**config.mk**
```make
export PLATFORM = asap7
export DESIGN_NAME = bram_dma
export DESIGN_NICKNAME = d
export VERILOG_FILES = /design/src/rtl/bram_dma.sv
export SDC_FILE = /design/constraint.sdc
export NUM_CORES = 1
export LEC_CHECK = 0
export BUFFER_PORTS_ARGS = -buffer_cell BUFx2_ASAP7_75t_R
export CAP_MARGIN = 20
export CORE_ASPECT_RATIO = 2
export CORE_UTILIZATION = 63
export CORNER = TC
export DETAILED_ROUTE_END_ITERATION = 16
export PLACE_DENSITY = 0.93
export SKIP_CTS_REPAIR_TIMING = 1
export SLEW_MARGIN = 20
export SYNTH_ARGS = -nofsm -noshare
export SYNTH_HDL_FRONTEND = slang
export SYNTH_SLANG_ARGS = --single-unit
export TNS_END_PERCENT = 50
```
**constraint.sdc**
```tcl
# times in ps, capacitances in fF
create_clock -name clk -period 933 [get_ports clk]
set_input_delay 46.65 -clock clk [delete_from_list [all_inputs] [get_ports clk]]
set_output_delay 46.65 -clock clk [all_outputs]
set_load 5 [all_outputs]
```
**src/rtl/bram_dma.sv**
```systemverilog
// bram_dma: single-channel copy/fill engine, initiator on one block-RAM port.
// Latency: first RAM access one cycle after start; copy 3 cycles/byte, fill 1 cycle/byte.
// Backpressure: read data is waited for in CAP until mem_dr, stalling indefinitely.
module bram_dma #(
  parameter int ADDR_WIDTH = 16,
  parameter int DATA_WIDTH = 8
) (
  input  logic                  clk,
  input  logic                  rst,
  input  logic                  start,
  input  logic                  abort,
  input  logic                  mode,
  input  logic [ADDR_WIDTH-1:0] src,
  input  logic [ADDR_WIDTH-1:0] dst,
  input  logic [ADDR_WIDTH-1:0] len,
  input  logic [DATA_WIDTH-1:0] fill,
  output logic                  busy,
  output logic                  done,
  output logic                  mem_cs,
  output logic                  mem_we,
  output logic [ADDR_WIDTH-1:0] mem_addr,
  output logic [DATA_WIDTH-1:0] mem_di,
  input  logic [DATA_WIDTH-1:0] mem_do,
  input  logic                  mem_dr
);

  typedef enum logic [2:0] {
    IDLE = 3'd0,
    RD   = 3'd1,
    CAP  = 3'd2,
    WR   = 3'd3,
    FIN  = 3'd4
  } state_t;

  localparam logic [ADDR_WIDTH-1:0] ONE = {{(ADDR_WIDTH-1){1'b0}}, 1'b1};

  state_t                state;
  logic [ADDR_WIDTH-1:0] src_q;    // current read address
  logic [ADDR_WIDTH-1:0] dst_q;    // current write address
  logic [ADDR_WIDTH-1:0] cnt_q;    // bytes still to write
  logic [DATA_WIDTH-1:0] fill_q;
  logic                  mode_q;   // 1 = fill

  // Control FSM; every RAM-side output is registered on the transition into the state that owns it.
  // mem_di doubles as the byte register: the captured read byte sits there until written out.
  always_ff @(posedge clk or negedge rst) begin
    if (!rst) begin
      state    <= IDLE;
      src_q    <= '0;
      dst_q    <= '0;
      cnt_q    <= '0;
      fill_q   <= '0;
      mode_q   <= 1'b0;
      busy     <= 1'b0;
      done     <= 1'b0;
      mem_cs   <= 1'b0;
      mem_we   <= 1'b0;
      mem_addr <= '0;
      mem_di   <= '0;
    end else begin
      done <= 1'b0;
      case (state)
        IDLE: begin
          busy   <= 1'b0;
          mem_cs <= 1'b0;
          mem_we <= 1'b0;
          if (start && !abort) begin
            src_q  <= src;
            dst_q  <= dst;
            cnt_q  <= len;
            fill_q <= fill;
            mode_q <= mode;
            busy   <= 1'b1;
            if (len == '0) begin
              state <= FIN;
              done  <= 1'b1;
            end else if (mode) begin
              state    <= WR;
              mem_cs   <= 1'b1;
              mem_we   <= 1'b1;
              mem_addr <= dst;
              mem_di   <= fill;
            end else begin
              state    <= RD;
              mem_cs   <= 1'b1;
              mem_we   <= 1'b0;
              mem_addr <= src;
            end
          end
        end

        RD: begin
          state  <= CAP;
          mem_cs <= 1'b0;
          mem_we <= 1'b0;
        end

        CAP: begin
          // Read data arrives with mem_dr; it goes straight into the write-data register.
          if (mem_dr) begin
            state    <= WR;
            mem_cs   <= 1'b1;
            mem_we   <= 1'b1;
            mem_addr <= dst_q;
            mem_di   <= mem_do;
          end
        end

        WR: begin
          // Addresses wrap naturally at the top of the address space.
          src_q <= src_q + ONE;
          dst_q <= dst_q + ONE;
          cnt_q <= cnt_q - ONE;
          if (cnt_q == ONE) begin
            state  <= FIN;
            mem_cs <= 1'b0;
            mem_we <= 1'b0;
            done   <= 1'b1;
          end else if (mode_q) begin
            state    <= WR;
            mem_cs   <= 1'b1;
            mem_we   <= 1'b1;
            mem_addr <= dst_q + ONE;
            mem_di   <= fill_q;
          end else begin
            state    <= RD;
            mem_cs   <= 1'b1;
            mem_we   <= 1'b0;
            mem_addr <= src_q + ONE;
          end
        end

        FIN: begin
          state <= IDLE;
          busy  <= 1'b0;
        end

        default: begin
          state  <= IDLE;
          busy   <= 1'b0;
          mem_cs <= 1'b0;
          mem_we <= 1'b0;
        end
      endcase

      // Abort overrides whatever the state logic chose; writes already issued stay in RAM.
      if (abort && state != IDLE) begin
        state  <= IDLE;
        busy   <= 1'b0;
        done   <= 1'b0;
        mem_cs <= 1'b0;
        mem_we <= 1'b0;
      end
    end
  end

endmodule

```
==> qor.csv, run 1 <==
stage;metric;value;unit
pwr;leakage power of the design;65.8;nW
timing;Final period util;0.549;
global_routing;GRT M4 Usage;0.0263;
worst_setup_path;launching point of the worst reg2reg path;state[2]$_DFFE_PN0P_;
die;Chip Height;18.6;um
yosys;sequential-to-total area share from yosys stat;0.383;
worst_setup_path;Crit path arrival time;570;ps
yosys;average size of a mapped cell;0.130;um2
worst_hold_path;worst hold path stage count;3;
placement;Setup WS pre-CTS;436;ps
timing;Highest Clock Rate;1950;MHz
yosys;leading post-synthesis cells by cell area;DFFASRHQNx1 38%, AO21x1 9.3%, AO32x1 4.3%;
yosys;Synth async-reset ratio;1.00;
finish;antenna fix cells;0;
worst_setup_path;CP max FO;23;
timing;transition time at the pin with the least slew margin;228;ps
timing;number of max-slew violations in the final report;0;
worst_setup_path;data required time of the worst path;991;ps
yosys;synthesized netlist cell count;671;
worst_setup_path;category of the critical setup timing path;flip-flop to flip-flop;
placement;Area after DPL;98.1;um2
routing;DRT iter0 DRCs;201;
clock_tree;clock latency of the later-clocked register in the worst-skew pair;67;ps
die;Top-Level Pins;98;
yosys;leading cell type by number of instances after synthesis;AO21x1;
clock_tree;H-tree level count;3;
global_routing;M3 track demand over resource;0.313;
clock_tree;Clk Tree Root Cell;BUFx4;
timing;Total Negative Setup Slacks;0;ps
yosys;post-synth cell types;34;
die;# rows;61;
worst_setup_path;depth of the worst register-to-register path;6;
global_routing;number of global-route vias before repair;6759;
finish;Net count, final;903;
clock_tree;TritonCTS clock tree;built;
routing;routed via count;7289;
routing;Wirelength per Cell;2.18;um
finish;Synth-to-Final Area Change;15.5;%
global_routing;global route overflow;0;
yosys;netlist area before placement;87.1;um2
global_routing;most used routing layer;M3;
run_status;run status;finished, final reports clean;
pwr;power density of the placed cells;6080;nW/um2
finish;final design instance area without fill;101;um2
clock_tree;number of sinks handled by clock tree synthesis;88;
routing;post-route ant nets;0;
timing;number of failing setup endpoints in the final timing report;0;
clock_tree;maximum clock insertion buffer count;2;
yosys;Yosys top cell area share;0.383;
routing;residual DRC count;0;
clock_tree;CTS clk-pin slew, worst paths;28;ps
clock_tree;total clock buffers created by CTS;9;
die;Std-Cell Core Area;136;um2
worst_setup_path;worst reg-to-reg setup slack;421;ps
global_routing;global-route wire length before repair;3280;um
worst_setup_path;Worst Setup Start Kind;flip-flop;
worst_setup_path;worst reg2reg endpoint;mem_di[1]$_DFFE_PN0P_;
routing;Post-Route WL;2100;um
placement;half-perimeter wire length after detailed placement;1580;um
die;Die Footprint;192;um2
global_routing;largest net degree at the start of global routing;70;
timing;crit path setup slack, layout;421;ps
finish;area of combinational cells with multiple inputs;46.1;um2
timing;minimum clock period after layout;512;ps
placement;Placed Cells incl. Taps;933;
timing;count of endpoints failing hold in the final timing report;0;
worst_setup_path;startpoint of the worst setup timing path;state[2]$_DFFE_PN0P_;
flow_run;number of maximum-capacitance violations;0;
pwr;Final Total Pwr;0.611;mW
finish;Layout Cells excl Fill;960;
worst_hold_path;end point of the most critical hold path;src_q[1]$_DFFE_PN0P_;
yosys;biggest area consumer among synthesized cells;DFFASRHQNx1;
pwr;Worst VDD drop;1.61;mV
yosys;flip-flop and latch count after synthesis;88;
global_routing;M2 global-route usage;0.250;
timing;setup repair after global routing missed its margin;no;
routing;count of TritonRoute iterations in the first routing pass;4;
die;horizontal die dimension;10.3;um
placement;gp weighted congestion;0.577;
timing;max-slew headroom at the worst pin;0.286;
worst_setup_path;nature of the critical path endpoint;flip-flop;
yosys;ys flop type;DFFASRHQNx1;
worst_hold_path;hold path startpoint;src[1];
worst_hold_path;min-delay worst type;input pin to flip-flop;
finish;number of fill cells in the layout;710;
yosys;number of warnings printed during yosys synthesis;1;
routing;Via density;7.59;
die;initial core utilization;0.640;
placement;number of buffers inserted by port buffering;97;
timing;clock skew after layout;5.81;ps
yosys;leading cell types by count after synthesis;93 x AO21x1, 88 x DFFASRHQNx1, 85 x INVx1;
global_routing;gr usage total;0.132;
finish;area occupied by registers;33.4;um2
finish;ratio of cells with drive above 1 in the final layout;0.282;
## worst max path at each step
stage / end / slack (ps) / cells past startpoint
2_1_floorplan: mem_addr[15]$_DFFE_PN0P_ / 612 / 8
3_3_place_gp: mem_di[5]$_DFFE_PN0P_ / 451 / 6
3_5_place_dp: mem_di[0]$_DFFE_PN0P_ / 436 / 6
4_1_cts: mem_di[0]$_DFFE_PN0P_ / 429 / 6
5_1_grt: mem_di[5]$_DFFE_PN0P_ / 405 / 6
6_report: mem_di[1]$_DFFE_PN0P_ / 421 / 6
## layout by cell type (no fill, tap or decap), drive strengths merged, types with 6 or more instances in the layout
master	n
AND2	35
AND3	33
AND4	11
AO21	93
AO221	18
AO32	32
AOI21	19
BUF	125
DFFASRHQN	88
INV	88
NAND2	26
NOR2	33
NOR3	6
OA21	25
OA211	22
OAI21	15
OR2	8
OR3	26
OR4	16
TIEHI	88
XNOR2	11
## area by class of cell
cell class	count	area share
timing repair buffer	112	0.0819
tie	88	0.0383
clock inverter	3	0.00275
inverter	85	0.0370
sequential	88	0.332
clock buffer	13	0.0146
tap	122	0.0354
multi-input combinational	449	0.459
## routing by layer
metal,up-vias,share of wire,wire (um)
M1,2624,-,-
M2,3833,0.26,552
M3,726,0.56,1180
M4,104,0.12,258
M5,2,0.049,102
M6,0,0.00048,1
M7,-,0,0
## registers in the layout, indices dropped and copies added (netlist names)
register / flops
done: 1
busy: 1
state: 3
src_q: 16
mem_addr: 16
fill_q: 8
cnt_q: 16
mem_we: 1
mem_di: 8
dst_q: 16
mem_cs: 1
mode_q: 1
## report_power, final
group	switching, mW	internal, mW	total, mW
registers	0.0624	0.182	0.245
logic	0.160	0.137	0.297
clock network	0.0392	0.0302	0.0694
## critical path, cell delays in order (launching register included)
cell,delay (ps)
DFFASRHQNx1,102
INVx1,46
OR3x1,100
AOI21x1,49
OR3x1,94
NAND2x1,88
AOI21x1,20
## cell families after synthesis
logic type,synth area share
compound gates,0.294
simple gates,0.211
flops,0.383
buf+inv,0.0872
xor+xnor,0.0241
other cells,0.000502
## per-stage QoR
step                hold WS, ps  utilization
CTS                       -20.8        0.733
global placement           53.2        0.721
detailed placement         53.7        0.721
floorplan                  25.5            -
finish                     2.80        0.739
global route              0.480        0.739
Note: power is estimated with default switching activity, not from simulation.
==> inputs of run 2 (changes only) <==
CORE_UTILIZATION = 53   (was 63)
PLACE_DENSITY = 0.84   (was 0.93)
clock period = 457 ps   (was 933 ps; I/O delays follow)
==> run 2 against run 1 <==
Compared with the run above:
- the flow now finishes with violations (hold timing)
- non-clock buffer count rose by 80
- final cell count is 9.4% higher
- sequential share of layout area shrank 1.9 points
- clock skew rose by 0.19 ps
- register-to-register slack worse by 370 ps
- critical path type unchanged
- critical endpoint is now mem_addr[4]$_DFFE_PN0P_
- largest cell class unchanged
- largest power group unchanged
- highest routed layer is now M5
==> qor.csv, run 2 (same netlist as run 1, synthesis figures left out) <==
stage;metric;value;unit;change
run_status;run status;finished with violations;;was finished, final reports clean
run_status;failing checks;hold timing;;
routing;routed via count;7689;;was 7289
finish;share of the core filled with cells;0.665;;was 0.739
placement;Area after DPL;99.1;um2;was 98.1 um2
routing;DR WL M4;259;um;was 258 um
clock_tree;clock latency of the later-clocked register in the worst-skew pair;69;ps;was 67 ps
finish;ratio of cells with drive above 1 in the final layout;0.344;;was 0.282
timing;max-slew headroom at the worst pin;0.278;;was 0.286
die;horizontal die dimension;11.1;um;was 10.3 um
worst_setup_path;worst reg2reg endpoint;mem_addr[4]$_DFFE_PN0P_;;was mem_di[1]$_DFFE_PN0P_
global_routing;largest net degree at the start of global routing;69;;was 70
global_routing;gr usage total;0.114;;was 0.132
pwr;leakage power of the design;72.0;nW;was 65.8 nW
routing;post-route ant nets;0;;unchanged
timing;count of endpoints failing hold in the final timing report;2;;was 0
routing;count of TritonRoute iterations in the first routing pass;7;;was 4
placement;number of buffers inserted by port buffering;97;;unchanged
die;Std-Cell Core Area;161;um2;was 136 um2
worst_setup_path;biggest cell delay along the critical path;85;ps;was 102 ps
flow_run;number of maximum-capacitance violations;0;;unchanged
worst_setup_path;launching point of the worst reg2reg path;state[1]$_DFFE_PN0P_;;was state[2]$_DFFE_PN0P_
worst_setup_path;nature of the critical path endpoint;flip-flop;;unchanged
routing;DRT iter0 DRCs;228;;was 201
finish;area occupied by registers;33.4;um2;unchanged
die;Top-Level Pins;98;;unchanged
clock_tree;total clock buffers created by CTS;9;;unchanged
placement;half-perimeter wire length after detailed placement;1590;um;was 1580 um
placement;Placed Cells incl. Taps;952;;was 933
worst_setup_path;Crit path arrival time;466;ps;was 570 ps
timing;minimum clock period after layout;406;ps;was 512 ps
pwr;power density of the placed cells;11800;nW/um2;was 6080 nW/um2
finish;Synth-to-Final Area Change;22.6;%;was 15.5%
global_routing;global-route wire length before repair;3250;um;was 3280 um
worst_setup_path;CP max FO;16;;was 23
clock_tree;CTS clk-pin slew, worst paths;28;ps;about the same
timing;Final period util;0.889;;was 0.549
finish;number of fill cells in the layout;889;;was 710
die;Chip Height;20.1;um;was 18.6 um
finish;antenna fix cells;0;;unchanged
worst_setup_path;worst reg-to-reg setup slack;51;ps;was 421 ps
finish;commonest non-fill, non-tap cells in the layout;178 x BUFx2, 93 x AO21x1, 88 x DFFASRHQNx1, 88 x TIEHIx1, 85 x INVx1;;was 109 x BUFx2, 93 x AO21x1, 88 x DFFASRHQNx1, 88 x TIEHIx1, 85 x INVx1
routing;Via density;7.32;;was 7.59
clock_tree;number of sinks handled by clock tree synthesis;88;;unchanged
worst_setup_path;Worst Setup Start Kind;flip-flop;;unchanged
finish;Net count, final;983;;was 903
routing;Wirelength per Cell;2.10;um;was 2.18 um
timing;transition time at the pin with the least slew margin;231;ps;was 228 ps
routing;total M3 wirelength after detailed routing;1210;um;was 1180 um
worst_setup_path;cell family with the largest share of critical-path delay;simple AND/OR/NAND/NOR gates;;unchanged
die;# rows;66;;was 61
finish;most common cell after layout, fill and taps aside;BUFx2;;unchanged
worst_setup_path;count of buffering cells on the critical path with inverters included;1;;unchanged
worst_setup_path;data required time of the worst path;517;ps;was 991 ps
routing;wl on M2;633;um;was 552 um
routing;Post-Route WL;2200;um;was 2100 um
finish;area of combinational cells with multiple inputs;46.1;um2;unchanged
worst_setup_path;crit path cell chain;AND2x2, AND4x1, OA21x2, OR3x1, BUFx3, AND4x1, AOI21x1;;was INVx1, OR3x1, AOI21x1, OR3x1, NAND2x1, AOI21x1
clock_tree;H-tree level count;3;;unchanged
routing;residual DRC count;0;;unchanged
timing;worst slack on hold paths;-2.64;ps;was 2.80 ps
worst_setup_path;startpoint of the worst setup timing path;state[1]$_DFFE_PN0P_;;was state[2]$_DFFE_PN0P_
timing;setup repair after global routing missed its margin;no;;unchanged
clock_tree;maximum clock insertion buffer count;2;;unchanged
global_routing;global route overflow;0;;unchanged
finish;Layout Cells excl Fill;1050;;was 960
worst_setup_path;Crit path depth;7;;was 6
die;Die Footprint;223;um2;was 192 um2
worst_hold_path;min-delay worst type;input pin to async pin;;was input pin to flip-flop
worst_setup_path;end of the critical path;mem_addr[4]$_DFFE_PN0P_;;was mem_di[1]$_DFFE_PN0P_
timing;Highest Clock Rate;2460;MHz;was 1950 MHz
timing;clock skew after layout;5.99;ps;was 5.81 ps
placement;gp weighted congestion;0.587;;was 0.577
worst_setup_path;highest-delay cell along the critical path;DFFASRHQNx1;;unchanged
pwr;Worst VDD drop;3.36;mV;was 1.61 mV
worst_setup_path;category of the critical setup timing path;flip-flop to flip-flop;;unchanged
placement;Setup WS pre-CTS;64.5;ps;was 436 ps
die;initial core utilization;0.542;;was 0.640
timing;Total Negative Setup Slacks;0;ps;unchanged
global_routing;number of global-route vias before repair;6588;;was 6759
worst_setup_path;depth of the worst register-to-register path;7;;was 6
timing;number of max-slew violations in the final report;0;;unchanged
clock_tree;TritonCTS clock tree;built;;unchanged
timing;crit path setup slack, layout;50.7;ps;was 421 ps
worst_setup_path;cell repeated most along the worst path;AND4x1;;
timing;number of failing setup endpoints in the final timing report;0;;unchanged
clock_tree;Clk Tree Root Cell;BUFx4;;unchanged
finish;final design instance area without fill;107;um2;was 101 um2
pwr;Final Total Pwr;1.26;mW;was 0.611 mW
[run 2: cell count changes in the layout (fill, tap and decap cells not counted), sizes merged]
cell and change:
BUF +78, INV +2
[run 2: layer usage]
layer	GRT usage	share of wire
M7	0	0
M6	0	0
M5	0.0423	0.047
M4	0.0235	0.12
M3	0.256	0.55
M2	0.227	0.29
[run 2: how the worst min path moves through the flow]
| stage | to | slack (ps) | depth (start not counted) |
|---|---|---|---|
| after floorplan | busy$_DFFE_PN0P_ | 2 | 0 |
| after global placement | fill_q[7]$_DFFE_PN0P_ | 51 | 2 |
| after detailed placement | fill_q[0]$_DFFE_PN0P_ | 51 | 2 |
| after CTS | src_q[1]$_DFFE_PN0P_ | -26 | 3 |
| after global routing | dst_q[15]$_DFFE_PN0P_ | 0.06 | 3 |
| final | mem_di[2]$_DFFE_PN0P_ | -3 | 2 |
[run 2: power by group]
group | internal [mW] | total, mW | leakage, nW | switching [mW]
combinational | 0.291 | 0.622 | 54.6 | 0.330
clock | 0.0565 | 0.142 | 2.14 | 0.0857
sequential | 0.372 | 0.497 | 15.2 | 0.125
[run 2: final cells by class]
cell class	instances	area share
clock buffers	11	0.0119
clock inverters	5	0.00450
inverters	85	0.0348
multi-input cells	449	0.432
flip-flops and latches	88	0.312
well taps	132	0.0360
tie cells	88	0.0360
repair buffers	192	0.133
[run 2: worst reg2reg max path: stages (launching register included)]
cell and delay [ps]:
DFFASRHQNx1 85, AND2x2 41, AND4x1 79, OA21x2 51
OR3x1 49, BUFx3 44, AND4x1 39, AOI21x1 10
==> inputs of run 3 (changes only) <==
CORE_UTILIZATION = 54   (was 53)
CTS_BUF_LIST = BUFx4_ASAP7_75t_R   (was not set)
PLACE_DENSITY = 0.85   (was 0.84)
==> run 3 against run 2 <==
Compared with the run above:
- the run now ends clean
- critical path type unchanged
- sequential power hardly changed
- combinational power is essentially flat
- global-route usage barely moved
- sequential share of layout area hardly changed
- via count is 1.9% lower
- design area increased by 0.15%
- core utilization grew 0.91 points
- hold slack gained 5.1 ps
- sequential cell count unchanged
- worst setup slack worse by 5.5 ps
==> qor.csv, run 3 (same netlist as run 1, synthesis figures left out) <==
stage;metric;value;unit;change
clock_tree;CTS clk-pin slew, worst paths;29;ps;was 28 ps
finish;ratio of cells with drive above 1 in the final layout;0.344;;unchanged
placement;number of buffers inserted by port buffering;97;;unchanged
timing;number of failing setup endpoints in the final timing report;0;;unchanged
die;# rows;66;;unchanged
worst_hold_path;hold path startpoint;src[0];;
worst_setup_path;cell family with the largest share of critical-path delay;simple AND/OR/NAND/NOR gates;;unchanged
die;Std-Cell Core Area;159;um2;was 161 um2
worst_hold_path;min-delay worst type;input pin to flip-flop;;was input pin to async pin
pwr;Flop pwr share;0.403;;was 0.394
pwr;clock power share;0.096;;was 0.113
placement;gp weighted congestion;0.569;;was 0.587
finish;most common cell after layout, fill and taps aside;BUFx2;;unchanged
timing;clock skew after layout;5.91;ps;was 5.99 ps
routing;Wirelength per Cell;2.04;um;was 2.10 um
clock_tree;maximum clock insertion buffer count;2;;unchanged
finish;Net count, final;984;;was 983
routing;residual DRC count;0;;unchanged
worst_setup_path;data required time of the worst path;519;ps;was 517 ps
worst_setup_path;category of the critical setup timing path;flip-flop to flip-flop;;unchanged
finish;antenna fix cells;0;;unchanged
pwr;switching power;0.531;mW;was 0.541 mW
run_status;run status;finished, final reports clean;;was finished with violations
timing;Final period util;0.901;;was 0.889
finish;final design instance area without fill;107;um2;about the same
placement;half-perimeter wire length after detailed placement;1480;um;was 1590 um
clock_tree;total clock buffers created by CTS;9;;unchanged
clock_tree;H-tree level count;3;;unchanged
clock_tree;clock latency of the later-clocked register in the worst-skew pair;68;ps;was 69 ps
timing;count of endpoints failing hold in the final timing report;0;;was 2
global_routing;global-route wire length before repair;3220;um;was 3250 um
die;Top-Level Pins;98;;unchanged
routing;Post-Route WL;2150;um;was 2200 um
timing;Highest Clock Rate;2430;MHz;was 2460 MHz
routing;Via density;7.18;;was 7.32
die;horizontal die dimension;11.0;um;was 11.1 um
clock_tree;number of sinks handled by clock tree synthesis;88;;unchanged
timing;max-slew headroom at the worst pin;0.463;;was 0.278
worst_setup_path;count of buffering cells on the critical path with inverters included;1;;unchanged
global_routing;number of global-route vias before repair;6451;;was 6588
pwr;cell internal power dissipation;0.707;mW;was 0.720 mW
pwr;Worst VDD drop;3.18;mV;was 3.36 mV
worst_setup_path;worst reg-to-reg setup slack;45;ps;was 51 ps
die;Chip Height;20.0;um;was 20.1 um
worst_setup_path;worst reg2reg endpoint;dst_q[14]$_DFFE_PN0P_;;was mem_addr[4]$_DFFE_PN0P_
timing;Total Negative Setup Slacks;0;ps;unchanged
routing;post-route ant nets;0;;unchanged
worst_setup_path;biggest cell delay along the critical path;92;ps;was 85 ps
pwr;combinational group share of total power;0.500;;was 0.493
timing;number of max-slew violations in the final report;0;;unchanged
worst_setup_path;highest-delay cell along the critical path;NOR2x1;;was DFFASRHQNx1
clock_tree;TritonCTS clock tree;built;;unchanged
pwr;Sw Ratio;0.429;;about the same
timing;setup repair after global routing missed its margin;no;;unchanged
routing;routed via count;7543;;was 7689
finish;Synth-to-Final Area Change;22.8;%;was 22.6%
timing;minimum clock period after layout;412;ps;was 406 ps
worst_hold_path;worst hold path stage count;3;;
clock_tree;Clk Tree Root Cell;BUFx4;;unchanged
timing;transition time at the pin with the least slew margin;172;ps;was 231 ps
pwr;leakage power of the design;72.2;nW;was 72.0 nW
worst_hold_path;end point of the most critical hold path;src_q[0]$_DFFE_PN0P_;;
routing;DRT iter0 DRCs;268;;was 228
worst_setup_path;Worst Setup Start Kind;flip-flop;;unchanged
die;initial core utilization;0.549;;was 0.542
die;Die Footprint;219;um2;was 223 um2
pwr;power density of the placed cells;11600;nW/um2;was 11800 nW/um2
global_routing;global route overflow;0;;unchanged
worst_setup_path;launching point of the worst reg2reg path;state[0]$_DFFE_PN0P_;;was state[1]$_DFFE_PN0P_
finish;commonest non-fill, non-tap cells in the layout;180 x BUFx2, 93 x AO21x1, 88 x DFFASRHQNx1, 88 x TIEHIx1, 85 x INVx1;;was 178 x BUFx2, 93 x AO21x1, 88 x DFFASRHQNx1, 88 x TIEHIx1, 85 x INVx1
worst_setup_path;Crit path arrival time;474;ps;was 466 ps
placement;Area after DPL;98.9;um2;was 99.1 um2
worst_setup_path;nature of the critical path endpoint;flip-flop;;unchanged
global_routing;gr usage total;0.113;;was 0.114
worst_setup_path;CP max FO;65;;was 16
worst_setup_path;depth of the worst register-to-register path;6;;was 7
flow_run;number of maximum-capacitance violations;0;;unchanged
routing;count of TritonRoute iterations in the first routing pass;4;;was 7
worst_setup_path;crit path cell chain;AND2x2, AND4x1, BUFx6f, NOR2x1, AO32x1, AO21x1;;was AND2x2, AND4x1, OA21x2, OR3x1, BUFx3, AND4x1, AOI21x1
global_routing;largest net degree at the start of global routing;75;;was 69
## run 3: cell types whose count changed in the layout (fill, tap and decap cells not counted)
cell and change:
INVx2 +4, BUFx6f +1, BUFx8 -2, BUFx16f +2, BUFx3 -4, INVx6 -1, BUFx4 +1, INVx5 -2
INVx4 -1, BUFx2 +2
## run 3: cell type report
cell class / count / area, um2
fillers: 883 / 51.8
repair buffers: 193 / 14.8
inverters: 85 / 3.72
multi-input cells: 449 / 46.1
flip-flops and latches: 88 / 33.4
clock inverters: 5 / 0.306
tie cells: 88 / 3.85
well taps: 132 / 3.85
clock buffers: 10 / 1.02
## run 3: layer usage
| metal | global-route usage | wire (um) | vias to the layer above |
|---|---|---|---|
| M2 | 0.250 | 662 | 4025 |
| M7 | 0 | 0 | - |
| M1 | - | - | 2785 |
| M4 | 0.0286 | 268 | 72 |
| M6 | 0 | 0 | 0 |
| M5 | 0.0344 | 66 | 2 |
| M3 | 0.239 | 1150 | 659 |
## run 3: per-stage QoR
| stage | std cells | utilization | power [mW] | setup slack (ps) | hold slack, ps |
|---|---|---|---|---|---|
| 6_report | 1050 | 0.674 | 1.24 | 45.1 | 2.50 |
| 4_1_cts | 964 | 0.631 | 1.22 | 62.7 | -26.2 |
| 2_1_floorplan | 758 | - | 1.01 | 136 | 1.69 |
| 3_3_place_gp | 949 | 0.623 | 1.09 | 70.7 | 47.4 |
| 3_5_place_dp | 949 | 0.623 | 1.10 | 66.2 | 49.0 |
| 5_1_grt | 1050 | 0.674 | 1.28 | 39.2 | 0.518 |
## run 3: worst min-delay path: stages
cell	delay [ps]
BUFx2	15
BUFx2	20
OA211x2	31
## run 3: how the worst max path moves through the flow
stage / cells after the start / to / startpoint / slack [ps]
after global placement: 6 / dst_q[15]$_DFFE_PN0P_ / state[1]$_DFFE_PN0P_ / 71
after detailed placement: 6 / dst_q[15]$_DFFE_PN0P_ / state[1]$_DFFE_PN0P_ / 66
final: 6 / dst_q[14]$_DFFE_PN0P_ / state[0]$_DFFE_PN0P_ / 45
after floorplan: 8 / mem_addr[15]$_DFFE_PN0P_ / src_q[1]$_DFFE_PN0P_ / 136
after global routing: 6 / dst_q[15]$_DFFE_PN0P_ / state[0]$_DFFE_PN0P_ / 39
after CTS: 6 / dst_q[15]$_DFFE_PN0P_ / state[0]$_DFFE_PN0P_ / 63
## run 3: power groups by stage
stage          Sequential (mW)  Clock [mW]  Combinational, mW
2_1_floorplan            0.463           0              0.545
3_3_place_gp             0.502           0              0.592
3_5_place_dp             0.505           0              0.599
4_1_cts                  0.498       0.119              0.601
5_1_grt                  0.507       0.125              0.643
6_report                 0.499       0.119              0.619
